[src/rtl/pipe_pkg.sv]
// Shared types and constants for the pipeline hazard/stall controller.
package pipe_pkg;

  localparam int unsigned REG_W = 5;

  // sll $0,$0,0 -- what a flushed stage register is loaded with
  localparam logic [31:0] NOP_INSTR = 32'h0000_0000;

  typedef enum logic [1:0] {
    RUN      = 2'd0,
    MEM_WAIT = 2'd1,
    ERR      = 2'd2
  } state_t;

  // Register 0 is hard-wired, so it never carries a real dependency.
  function automatic logic reg_hit(input logic [REG_W-1:0] src,
                                   input logic             used,
                                   input logic [REG_W-1:0] dst);
    return used && (src == dst) && (dst != '0);
  endfunction

endpackage

[src/rtl/hazard_detect.sv]
// Combinational data-hazard detector for the ID-stage instruction.
// PIPE_CTRL_FWD_EN: forwarding present, only load-use hazards stall.
module hazard_detect
  import pipe_pkg::*;
(
  input  logic [REG_W-1:0] id_rs,
  input  logic [REG_W-1:0] id_rt,
  input  logic             id_use_rs,
  input  logic             id_use_rt,
  input  logic [REG_W-1:0] ex_rd,
  input  logic             ex_regwrite,
  input  logic             ex_memread,
  input  logic [REG_W-1:0] mem_rd,
  input  logic             mem_regwrite,
  output logic             stall
);

  logic ex_match;
  logic mem_match;
  logic load_use;

  assign ex_match  = reg_hit(id_rs, id_use_rs, ex_rd)  || reg_hit(id_rt, id_use_rt, ex_rd);
  assign mem_match = reg_hit(id_rs, id_use_rs, mem_rd) || reg_hit(id_rt, id_use_rt, mem_rd);
  assign load_use  = ex_memread && ex_match;

`ifdef PIPE_CTRL_FWD_EN
  logic unused_fwd;
  assign unused_fwd = ^{ex_regwrite, mem_regwrite, mem_match};
  assign stall      = load_use;
`else
  // WB producers are absent: the register file writes before it reads.
  assign stall = load_use || (ex_regwrite && ex_match) || (mem_regwrite && mem_match);
`endif

endmodule

[src/rtl/pipe_ctrl.sv]
// Pipeline stall/flush controller with memory-wait timeout FSM.
// PIPE_CTRL_FWD_EN (see hazard_detect) selects forwarding-aware stalls.
module pipe_ctrl
  import pipe_pkg::*;
#(
  parameter int unsigned WAIT_MAX = 15,
  parameter int unsigned CNT_W    = 16
) (
  input  logic             clk,
  input  logic             rst_n,
  input  logic [REG_W-1:0] id_rs,
  input  logic [REG_W-1:0] id_rt,
  input  logic             id_use_rs,
  input  logic             id_use_rt,
  input  logic [REG_W-1:0] ex_rd,
  input  logic             ex_regwrite,
  input  logic             ex_memread,
  input  logic [REG_W-1:0] mem_rd,
  input  logic             mem_regwrite,
  input  logic             branch_taken,
  input  logic             mem_req,
  input  logic             mem_ready,
  output logic             pc_en,
  output logic             if_id_en,
  output logic             id_ex_en,
  output logic             ex_mem_en,
  output logic             mem_wb_en,
  output logic             if_id_flush,
  output logic             id_ex_flush,
  output logic             mem_wb_bubble,
  output logic             mem_err,
  output logic [CNT_W-1:0] stall_cnt,
  output logic [1:0]       state_o
);

  localparam int unsigned WC_W = $clog2(WAIT_MAX + 1);

  state_t          state;
  logic [WC_W-1:0] wait_cnt;
  logic            hz_stall;
  logic            mem_stall;
  logic            run_rules;
  logic            wait_rules;
  logic            pc_go, ifid_go, idex_go, exmem_go, memwb_go;
  logic            ifid_fl, idex_fl, memwb_bub;

  hazard_detect u_hazard (
    .id_rs        (id_rs),
    .id_rt        (id_rt),
    .id_use_rs    (id_use_rs),
    .id_use_rt    (id_use_rt),
    .ex_rd        (ex_rd),
    .ex_regwrite  (ex_regwrite),
    .ex_memread   (ex_memread),
    .mem_rd       (mem_rd),
    .mem_regwrite (mem_regwrite),
    .stall        (hz_stall)
  );

  assign mem_stall = mem_req && !mem_ready;

  always_comb begin
    run_rules  = 1'b0;
    wait_rules = 1'b0;
    case (state)
      RUN:      begin run_rules = !mem_stall; wait_rules = mem_stall;  end
      MEM_WAIT: begin run_rules = mem_ready;  wait_rules = !mem_ready; end
      default:  ;
    endcase
  end

  // Pre-reset-mask controls; the stall counter follows these so reset never
  // sits in a synchronous data path.
  always_comb begin
    pc_go     = 1'b0;
    ifid_go   = 1'b0;
    idex_go   = 1'b0;
    exmem_go  = 1'b0;
    memwb_go  = 1'b0;
    ifid_fl   = 1'b0;
    idex_fl   = 1'b0;
    memwb_bub = 1'b0;
    if (run_rules) begin
      pc_go    = 1'b1;
      ifid_go  = 1'b1;
      idex_go  = 1'b1;
      exmem_go = 1'b1;
      memwb_go = 1'b1;
      if (branch_taken) begin
        ifid_fl = 1'b1;
        idex_fl = 1'b1;
      end else if (hz_stall) begin
        pc_go   = 1'b0;
        ifid_go = 1'b0;
        idex_fl = 1'b1;
      end
    end else if (wait_rules) begin
      memwb_go  = 1'b1;
      memwb_bub = 1'b1;
    end
  end

  assign pc_en         = rst_n && pc_go;
  assign if_id_en      = rst_n && ifid_go;
  assign id_ex_en      = rst_n && idex_go;
  assign ex_mem_en     = rst_n && exmem_go;
  assign mem_wb_en     = rst_n && memwb_go;
  assign if_id_flush   = rst_n && ifid_fl;
  assign id_ex_flush   = rst_n && idex_fl;
  assign mem_wb_bubble = rst_n && memwb_bub;
  assign state_o       = state;

  always_ff @(posedge clk or negedge rst_n) begin
    if (!rst_n) begin
      state     <= RUN;
      wait_cnt  <= '0;
      stall_cnt <= '0;
      mem_err   <= 1'b0;
    end else begin
      if (!pc_go && stall_cnt != '1)
        stall_cnt <= stall_cnt + CNT_W'(1);
      case (state)
        RUN: begin
          if (mem_stall) begin
            state    <= MEM_WAIT;
            wait_cnt <= WC_W'(1);
          end
        end
        MEM_WAIT: begin
          // Completion is checked before the limit so a last-moment ready wins.
          if (mem_ready) begin
            state    <= RUN;
            wait_cnt <= '0;
          end else if (wait_cnt == WC_W'(WAIT_MAX)) begin
            state   <= ERR;
            mem_err <= 1'b1;
          end else begin
            wait_cnt <= wait_cnt + WC_W'(1);
          end
        end
        ERR:     mem_err <= 1'b1;
        default: state   <= RUN;
      endcase
    end
  end

endmodule

[config.mk]
export PLATFORM = ihp-sg13g2
export DESIGN_NAME = pipe_ctrl
export DESIGN_NICKNAME = d
export VERILOG_FILES = /design/src/rtl/pipe_pkg.sv /design/src/rtl/hazard_detect.sv /design/src/rtl/pipe_ctrl.sv
export SDC_FILE = /design/constraint.sdc
export NUM_CORES = 1
export LEC_CHECK = 0
export BUFFER_PORTS_ARGS = -buffer_cell sg13g2_buf_4
export CORE_MARGIN = 20
export CORE_UTILIZATION = 49
export CTS_BUF_LIST = sg13g2_buf_2
export CTS_CLUSTER_SIZE = 6
export DETAILED_ROUTE_END_ITERATION = 10
export HOLD_SLACK_MARGIN = 0.12
export PLACE_DENSITY = 0.77
export SLEW_MARGIN = 20
export SYNTH_ARGS = -nofsm -noshare
export SYNTH_HDL_FRONTEND = slang
export SYNTH_SLANG_ARGS = --single-unit
[constraint.sdc]
create_clock -name clk -period 1.1 [get_ports clk]
set_clock_uncertainty 0.05 [all_clocks]
set_input_delay 0.165 -clock clk [delete_from_list [all_inputs] [get_ports clk]]
set_output_delay 0.165 -clock clk [all_outputs]
set_load 0.02 [all_outputs]
==> results of run 1 <==
where the power goes:
group | internal (W) | switching (W)
clock network | 0.000111 | 0.000180
registers | 0.00125 | 0.0000553
logic | 0.000387 | 0.000327
cells in the mapped netlist (6+ instances only):
cell	instances
xor2_1	18
nor3_1	12
inv_1	11
a21oi_1	8
nor2_1	20
nand4_1	7
nand2_1	14
o21ai_1	21
and2_1	7
nand3_1	9
xnor2_1	6
dfrbpq_1	23
or2_1	6
kinds of logic (layout without fill, tap and decap cells):
group,after synthesis,count (layout),share of synthesized area (%)
AOI/OAI and AO/OA,38,38,12.27
DFF,23,23,37.19
buffers and inverters,20,160,5.090
and+or+nand+nor,100,100,31.56
muxes,4,4,2.395
xor gates and xnor gates,24,24,11.50
registers in the layout, summed over array words and instances, names as in the netlist:
name / cells
wait_cnt: 4
state_o: 2
stall_cnt: 16
mem_err: 1
what timing repair did:
| item | in CTS | in global routing |
|---|---|---|
| setup buffers | 17 | 9 |
| pin swaps | 27 | 17 |
| endpoints found under the setup margin | 22 | 26 |
| resized for setup | 29 | 30 |
layout make-up:
type	instances	area, um2
clock inverter	1	5.443
clock buffer	6	54.43
fill	234	1036
timing repair buffer	142	1716
inverter	11	79.83
multi-input combinational	166	1874
sequential	23	1149
metal layers:
| layer | wire, um | vias to the layer above |
|---|---|---|
| Metal3 | 3419 | 72 |
| Metal2 | 4246 | 865 |
| Metal1 | - | 1032 |
| Metal4 | 415 | 2 |
| Metal5 | 8 | - |
worst max-delay path, delay by kind of cell:
kind                   cells  cell delay (ns)
AND/OR/NAND/NOR            4             0.49
AO/OA/AOI/OAI              1             0.14
buffers and inverters      3             0.30
per-stage QoR:
step / utilization (%) / setup TNS (ns) / area (um2) / instances / hold slack, ns
after detailed placement: 73.31 / -3.955 / 4336 / 324 / 0.2459
after CTS: 79.39 / -1.542 / 4696 / 344 / 0.1815
after global routing: 82.48 / -3.414 / 4879 / 349 / 0.2010
final: 82.48 / -2.109 / 4879 / 349 / 0.1910
after global placement: 73.31 / -3.572 / 4336 / 324 / 0.2456
after floorplan: - / -0.9475 / 3117 / 209 / 0.2120
worst paths after layout:
kind / start / end / cells past startpoint / slack (ns)
min: mem_req / wait_cnt[2]$_DFFE_PN0P_ / 4 / 0.19
max in group asynchronous: rst_n / stall_cnt[13]$_DFFE_PN0P_ / 3 / 0.42
min in group asynchronous: rst_n / state_o[0]$_DFFE_PN0P_ / 2 / 0.30
max: mem_rd[1] / if_id_en / 8 / -0.21
max reg2reg: stall_cnt[1]$_DFFE_PN0P_ / stall_cnt[1]$_DFFE_PN0P_ / 8 / -0.09
min reg2reg: stall_cnt[7]$_DFFE_PN0P_ / stall_cnt[7]$_DFFE_PN0P_ / 2 / 0.27
==> metrics, run 1 <==
Global Route Usage Sum under 10%; failing checks setup timing; I/O pins 57; max cap viols 0; Metal3 GRT Util 12.11%; initial core utilization 51.23%; post-synthesis cell type count 29; WP data arrival approximately 1.1 ns; Tmin final around 1.3 ns; deepest clock path buffer count 2; core footprint between 5000 and 6000 um2; max-fanout violation count 0; Worst Path Required 0.88 ns; Worst-Margin Slew slightly above 0.2 ns; Yosys reg bits 23; initial antenna violation count 0; final setup margin -0.2111 ns; Area Overhead vs Synth 61.02%; LEAKAGE 111.0 nW; top cells by area, synth dfrbpq_1, xor2_1, o21ai_1; row count 20; detailed-route wire length between 8000 and 9000 um; startpoint types input pin; top fanout value on the critical path 3; vias in the first global route 2017; Mean Syn Cell Area 14.50 um2; Clock Pin Slew Worst Setup and Hold Paths around 0.070 ns; CTS Hold Buffers Added 0; first-pass GRT wire length 12660 um; most frequent cells in the layout buf_1, buf_4, o21ai_1, xor2_1, buf_2; die footprint between 10000 and 15000 um2; dpl hpwl around 6300 um; global route hottest layer Metal2; Mapped Nets around 240; GR Layer Usage Metal2 20.89%; max frequency about 0.76 GHz; Initial DRC Count between 90 and 100; Worst VDD drop around 0.0058 V; Cells after Synth 209; Pwr Total around 0.0023 W; final hold violation count 0; Tap Count 0; via count about 2.0k; crit end category primary output; Root Driver buf_2; Power Density roughly 470 nW/um2; Seq/Total Area, Yosys 37.19%; total of warnings raised by yosys 1; final slew viol count 0; commonest non-fill, non-tap cell in the layout buf_1; Num CTS Buffers 5; diode count 0; fraction of layout cells with a size suffix above 1 around 37%; IO buf count 56; die height ~120 um; crit path kind input pin to primary output; max incr delay on CP 0.20 ns; H-tree level count 2; crit share post-route 119.2%; cell area after synthesis 3030 um2; ANT nets after route 0; cell taking the most area after synthesis dfrbpq_1; die width between 100 and 150 um; total congestion overflow 0; Crit-path slowest cell or4_1; Metal4 Usage GRT 0.2740%; pre-CTS setup slack -0.2375 ns; Synth top area share a little under two fifths; Via-to-Cell Ratio between 5 and 6; DRC 0; DR pass1 iterations 4; Slew headroom 91.83%; clk sink count 23; fin nets between 300 and 400; Setup-failing EPs final 21; unrepaired setup endpoints after global routing yes; CTS tree built; status finished with violations; Clock Latency Late Sink roughly 0.20 ns; RePlAce Congestion ~0.6; critical path, cell by cell buf_16, or4_1, o21ai_1, nand2b_1, buf_2, nor2_2, nor3_2, buf_4; average wire per standard cell ~23 um; top_reg_cell synth dfrbpq_1; largest net degree at the start of global routing 9; Min-Delay Path Class input pin to flop
Note: power is estimated with default switching activity, not from simulation.
==> run 2: changes to the inputs <==
--- a/config.mk
+++ b/config.mk
@@ -7,12 +7,11 @@
 export LEC_CHECK = 0
 export BUFFER_PORTS_ARGS = -buffer_cell sg13g2_buf_4
 export CORE_MARGIN = 20
-export CORE_UTILIZATION = 49
-export CTS_BUF_LIST = sg13g2_buf_2
+export CORE_UTILIZATION = 48
 export CTS_CLUSTER_SIZE = 6
 export DETAILED_ROUTE_END_ITERATION = 10
 export HOLD_SLACK_MARGIN = 0.12
-export PLACE_DENSITY = 0.77
+export PLACE_DENSITY = 0.76
 export SLEW_MARGIN = 20
 export SYNTH_ARGS = -nofsm -noshare
 export SYNTH_HDL_FRONTEND = slang
==> run 2 against run 1 <==
  * Clock-buffer cell count is the same
  * Global-route usage shrank 0.16 points
  * Non-clock buffer count shrank 11
  * Largest power group unchanged
  * The run still ends with setup timing unresolved
  * Critical path type unchanged
  * Cell count shrank 3.2%
  * Final area shrank 0.33%
  * Clock power grew 27%
  * Combinational power shrank 5.3%
  * Sequential power is essentially flat
  * Critical endpoint is now id_ex_flush
  * Sequential cell count is the same
==> metrics, run 2 (same netlist as run 1, synthesis figures left out) <==
via count 2059 (was 1971); deepest clock path buffer count 2 (unchanged); unrepaired setup endpoints after global routing yes (unchanged); Top cell by count, worst path nor2_2; die height 119.5 um (was 118.6 um); DR pass1 iterations 4 (unchanged); ANT nets after route 0 (unchanged); Worst-Margin Slew 0.2327 ns (was 0.2049 ns); CTS tree built (unchanged); detailed-route wire length 8997 um (was 8090 um); crit share post-route 118.8% (was 119.2%); final core utilization 81.21% (was 82.48%); clk sink count 23 (unchanged); startpoint types input pin (unchanged); crit path kind input pin to primary output (unchanged); Crit-path slowest cell nor4_2 (was or4_1); crit end category primary output (unchanged); H-tree level count 2 (unchanged); worst path bufs/invs 3 (unchanged); largest net degree at the start of global routing 9 (unchanged); final setup margin -0.2066 ns (was -0.2111 ns); CTS Hold Buffers Added 0 (unchanged); initial core utilization 50.61% (was 51.23%); Num CTS Buffers 5 (unchanged); Tap Count 0 (unchanged); pre-CTS setup slack -0.2344 ns (was -0.2375 ns); Root Driver buf_4 (was buf_2); status finished with violations (unchanged); max incr delay on CP 0.20 ns (about the same); RePlAce Congestion 0.5899 (was 0.5985); IO buf count 56 (unchanged); max cap viols 0 (unchanged); commonest non-fill, non-tap cell in the layout buf_4 (was buf_1); DRC 0 (unchanged); row count 20 (unchanged); final hold violation count 0 (unchanged); Slew headroom 90.72% (was 91.83%); max reg flops 16 (unchanged); Worst Path Required 0.88 ns (about the same); die footprint 14270 um2 (was 14070 um2); Power Density 487.5 nW/um2 (was 474.7 nW/um2); LEAKAGE 116.7 nW (was 111.0 nW); setup TNS -1.857 ns (was -2.109 ns); Register Area 1147 um2 (was 1149 um2); WP data arrival 1.09 ns (was 1.10 ns); max-fanout violation count 0 (unchanged); Pwr Total 0.002371 W (was 0.002316 W); diode count 0 (unchanged); Largest Register stall_cnt (unchanged); Tmin final 1.307 ns (was 1.311 ns); total congestion overflow 0 (unchanged); I/O pins 57 (unchanged); max frequency 0.7653 GHz (was 0.7627 GHz); critical path, cell by cell buf_16, xor2_1, nor4_2, a22oi_1, buf_2, nor2_2, nor3_2, nor2_2, buf_8 (was buf_16, or4_1, o21ai_1, nand2b_1, buf_2, nor2_2, nor3_2, buf_4); reg2reg start stall_cnt[0]$_DFFE_PN0P_ (was stall_cnt[1]$_DFFE_PN0P_); dpl hpwl 6148 um (was 6283 um); failing checks setup timing (unchanged); Global Route Usage Sum 7.864% (was 8.020%); Worst VDD drop 0.006985 V (was 0.005786 V); average wire per standard cell 26.62 um (was 23.18 um); most frequent cells in the layout buf_4, buf_1, o21ai_1, xor2_1, nor2_1 (was buf_1, buf_4, o21ai_1, xor2_1, buf_2); first-pass GRT wire length 12390 um (was 12660 um); Min-Delay Path Class input pin to flop (unchanged); footprint of the multi-input gates 1853 um2 (was 1874 um2); top fanout value on the critical path 3 (unchanged); # fillers 242 (was 234); fin nets 368 (was 379); Via-to-Cell Ratio 6.092 (was 5.648); initial antenna violation count 0 (unchanged); core footprint 5988 um2 (was 5915 um2); Clock Pin Slew Worst Setup and Hold Paths 0.05 ns (was 0.07 ns); vias in the first global route 1994 (was 2017); fraction of layout cells with a size suffix above 1 36.39% (was 36.96%); Area Overhead vs Synth 60.48% (was 61.02%); Setup-failing EPs final 23 (was 21); die width 119.5 um (was 118.6 um); Hold Crit Start mem_ready (was mem_req); final slew viol count 0 (unchanged); family with the most delay on the worst path simple AND/OR/NAND/NOR gates (unchanged); Clock Latency Late Sink 0.20 ns (about the same); Critical Path Start id_rs[3] (was mem_rd[1]); Initial DRC Count 141 (was 93)
==> run 2: changes by cell type in the layout (fill, tap and decap cells not counted), moves of 2 or more <==
cell	delta
buf_1	-11
buf_2	-5
buf_4	+4
buf_8	-2
inv_2	+2
buf_16	+3
==> run 2: final timing paths <==
kind | endpoint | slack [ns] | cells after the start
min in group asynchronous | stall_cnt[11]$_DFFE_PN0P_ | 0.36 | 2
min | wait_cnt[0]$_DFFE_PN0P_ | 0.23 | 3
max reg2reg | stall_cnt[12]$_DFFE_PN0P_ | -0.09 | 7
max | id_ex_flush | -0.21 | 9
min reg2reg | mem_err$_DFFE_PN0P_ | 0.27 | 1
max in group asynchronous | wait_cnt[1]$_DFFE_PN0P_ | 0.34 | 3
==> run 2: where the power goes <==
| group | internal (W) | switching [W] | total (W) |
|---|---|---|---|
| combinational | 0.000360 | 0.000316 | 0.000677 |
| sequential | 0.00126 | 0.0000616 | 0.00132 |
| clock | 0.000181 | 0.000189 | 0.000370 |
==> run 2: layer usage <==
metal	wire (um)	track usage (%)
Metal2	4605	19.67
Metal3	3844	12.68
Metal4	547	0
Metal5	0	0
==> run 2: area by class of cell <==
class	instances	area share, %
Clock buffer	6	1.642
Clock inverter	1	0.1119
Inverter	11	1.343
Multi-Input combinational cell	166	38.10
Sequential cell	23	23.58
Timing Repair Buffer	131	35.22
==> run 2: tightest hold or removal path, stage by stage <==
cell,delay [ns]
buf_4,0.09
o21ai_1,0.08
mux2_1,0.12
==> run 2: metrics by stage <==
step	std cells	instance area (um2)	hold WS [ns]
6_report	338	4863	0.2312
5_1_grt	338	4863	0.2431
4_1_cts	337	4587	0.1995
3_5_place_dp	319	4309	0.2456
3_3_place_gp	319	4309	0.2403
2_1_floorplan	209	3117	0.2120
==> run 2: what timing repair did <==
action | CTS | global route
setup endpoints to repair | 22 | 24
hold endpoints to repair | 0 | 0
gates resized for setup | 26 | 27
cloned | 0 | 0
pin swaps | 27 | 24
setup buffers | 16 | 3
==> run 3: changes to the inputs <==
--- a/config.mk
+++ b/config.mk
@@ -12,6 +12,7 @@
 export DETAILED_ROUTE_END_ITERATION = 10
 export HOLD_SLACK_MARGIN = 0.12
 export PLACE_DENSITY = 0.76
+export REMOVE_ABC_BUFFERS = 1
 export SLEW_MARGIN = 20
 export SYNTH_ARGS = -nofsm -noshare
 export SYNTH_HDL_FRONTEND = slang
==> run 3 against run 2 <==
  * Total power up 3.4%
  * Core utilization increased by 4.3 points
  * Largest cell class is now buffers
  * Final area is 5.3% higher
  * Hold slack worse by 0.012 ns
  * Die area stayed put
  * Routed wire length increased by 6.0%
  * Sequential share of layout area down 1.4 points
  * Largest power group unchanged
  * Critical path depth did not move
  * Via count rose by 5.2%
  * The flow still finishes with violations (setup timing)
  * Sequential cell count unchanged
  * Non-clock buffer count up 22
==> metrics, run 3 (same netlist as run 1, synthesis figures left out) <==
die footprint 14270 um2 (unchanged); Via-to-Cell Ratio 6.033 (was 6.092); detailed-route wire length 9533 um (was 8997 um); CTS Hold Buffers Added 0 (unchanged); Design Area, Final 5122 um2 (was 4863 um2); Clock Latency Late Sink 0.19 ns (was 0.20 ns); Area Overhead vs Synth 69.04% (was 60.48%); CTS tree built (unchanged); final slew viol count 0 (unchanged); I/O pins 57 (unchanged); Worst R2R Setup Slack -0.13 ns (was -0.09 ns); dpl cell area 4333 um2 (was 4309 um2); Largest Register stall_cnt (unchanged); commonest non-fill, non-tap cell in the layout buf_1 (was buf_4); crit path kind input pin to primary output (unchanged); deepest clock path buffer count 2 (unchanged); diode count 0 (unchanged); max cap viols 0 (unchanged); DR pass1 iterations 4 (unchanged); startpoint types input pin (unchanged); initial core utilization 50.61% (unchanged); row count 20 (unchanged); Pwr Total 0.002451 W (was 0.002371 W); max frequency 0.7781 GHz (was 0.7653 GHz); Placed Cells incl. Taps 330 (was 319); status finished with violations (unchanged); Tap Count 0 (unchanged); LEAKAGE 108.2 nW (was 116.7 nW); Worst VDD drop 0.002820 V (was 0.006985 V); RePlAce Congestion 0.5967 (was 0.5899); vias in the first global route 2055 (was 1994); core footprint 5988 um2 (unchanged); Min Hold Slack 0.2196 ns (was 0.2312 ns); initial antenna violation count 0 (unchanged); final non-filler cell total 359 (was 338); Setup-failing EPs final 21 (was 23); largest net degree at the start of global routing 9 (unchanged); max-fanout violation count 0 (unchanged); Power Density 478.4 nW/um2 (was 487.5 nW/um2); Num CTS Buffers 5 (unchanged); most frequent cells in the layout buf_1, buf_4, o21ai_1, buf_8 (was buf_4, buf_1, o21ai_1, xor2_1, nor2_1); IO buf count 56 (unchanged); via count 2166 (was 2059); Initial DRC Count 159 (was 141); final setup margin -0.1852 ns (was -0.2066 ns); ANT nets after route 0 (unchanged); die height 119.5 um (unchanged); total congestion overflow 0 (unchanged); top fanout value on the critical path 3 (unchanged); clk sink count 23 (unchanged); dpl hpwl 6530 um (was 6148 um); Worst-Margin Slew 0.2229 ns (was 0.2327 ns); Root Driver buf_4 (unchanged); average wire per standard cell 26.55 um (was 26.62 um); Tmin final 1.285 ns (was 1.307 ns); crit end category primary output (unchanged); fin nets 390 (was 368); pre-CTS setup slack -0.2753 ns (was -0.2344 ns); WP data arrival 1.07 ns (was 1.09 ns); max reg flops 16 (unchanged); Clock Pin Slew Worst Setup and Hold Paths 0.05 ns (about the same); failing checks setup timing (unchanged); H-tree level count 2 (unchanged); fraction of layout cells with a size suffix above 1 37.33% (was 36.39%); final hold violation count 0 (unchanged); Slew headroom 91.11% (was 90.72%); Worst Path Required 0.88 ns (about the same); Global Route Usage Sum 8.766% (was 7.864%); DRC 0 (unchanged); die width 119.5 um (unchanged); first-pass GRT wire length 13800 um (was 12390 um); Min-Delay Path Class input pin to flop (unchanged); unrepaired setup endpoints after global routing yes (unchanged); crit share post-route 116.8% (was 118.8%)
[run 3: cell types whose count changed in the layout (fill, tap and decap cells not counted), sizes merged]
cell	before	now
buf	137	158
[run 3: repair_timing]
item / in CTS / in global routing
gates resized for setup: 51 / 31
endpoints found under the setup margin: 22 / 26
pin swaps: 33 / 33
endpoints found under the hold margin: 0 / 0
setup buffers: 19 / 12
[run 3: metal layers]
layer / wire length [um] / track usage (%)
Metal4: 667 / 0.3391
Metal3: 3757 / 12.73
Metal5: 0 / 0
Metal2: 5108 / 23.47
[run 3: power breakdown]
group / switching (W) / internal (W)
clock network: 0.000186 / 0.000170
logic: 0.000358 / 0.000419
registers: 0.0000584 / 0.00126
total: 0.000603 / 0.00185
[run 3: final timing paths]
check	start	end	depth (start not counted)
max in group asynchronous	rst_n	stall_cnt[0]$_DFFE_PN0P_	3
setup reg to reg	stall_cnt[12]$_DFFE_PN0P_	stall_cnt[1]$_DFFE_PN0P_	8
setup / recovery	mem_rd[4]	if_id_en	9
hold / removal	mem_ready	wait_cnt[0]$_DFFE_PN0P_	3
hold reg to reg	mem_err$_DFFE_PN0P_	mem_err$_DFFE_PN0P_	1
min in group asynchronous	rst_n	state_o[0]$_DFFE_PN0P_	2
[run 3: layout make-up]
type	instances	area, um2
inverter	11	68.95
sequential	23	1136
clock buffer	5	72.58
fill	217	865.5
timing repair buffer	153	1936
clock inverter	1	5.443
multi-input combinational	166	1903
[run 3: stage by stage]
step / util (%) / TNS, ns
global route: 85.55 / -3.585
global placement: 72.36 / -3.576
floorplan: - / -3.580
detailed placement: 72.36 / -4.012
finish: 85.55 / -2.476
CTS: 81.48 / -1.299
[run 3: critical path, stage by stage]
cell and delay, ns:
buf_16 0.06, buf_8 0.07, xnor2_1 0.09, and2_1 0.09, a22oi_1 0.12, buf_2 0.13
nor2_2 0.05, nor3_2 0.15, buf_4 0.15
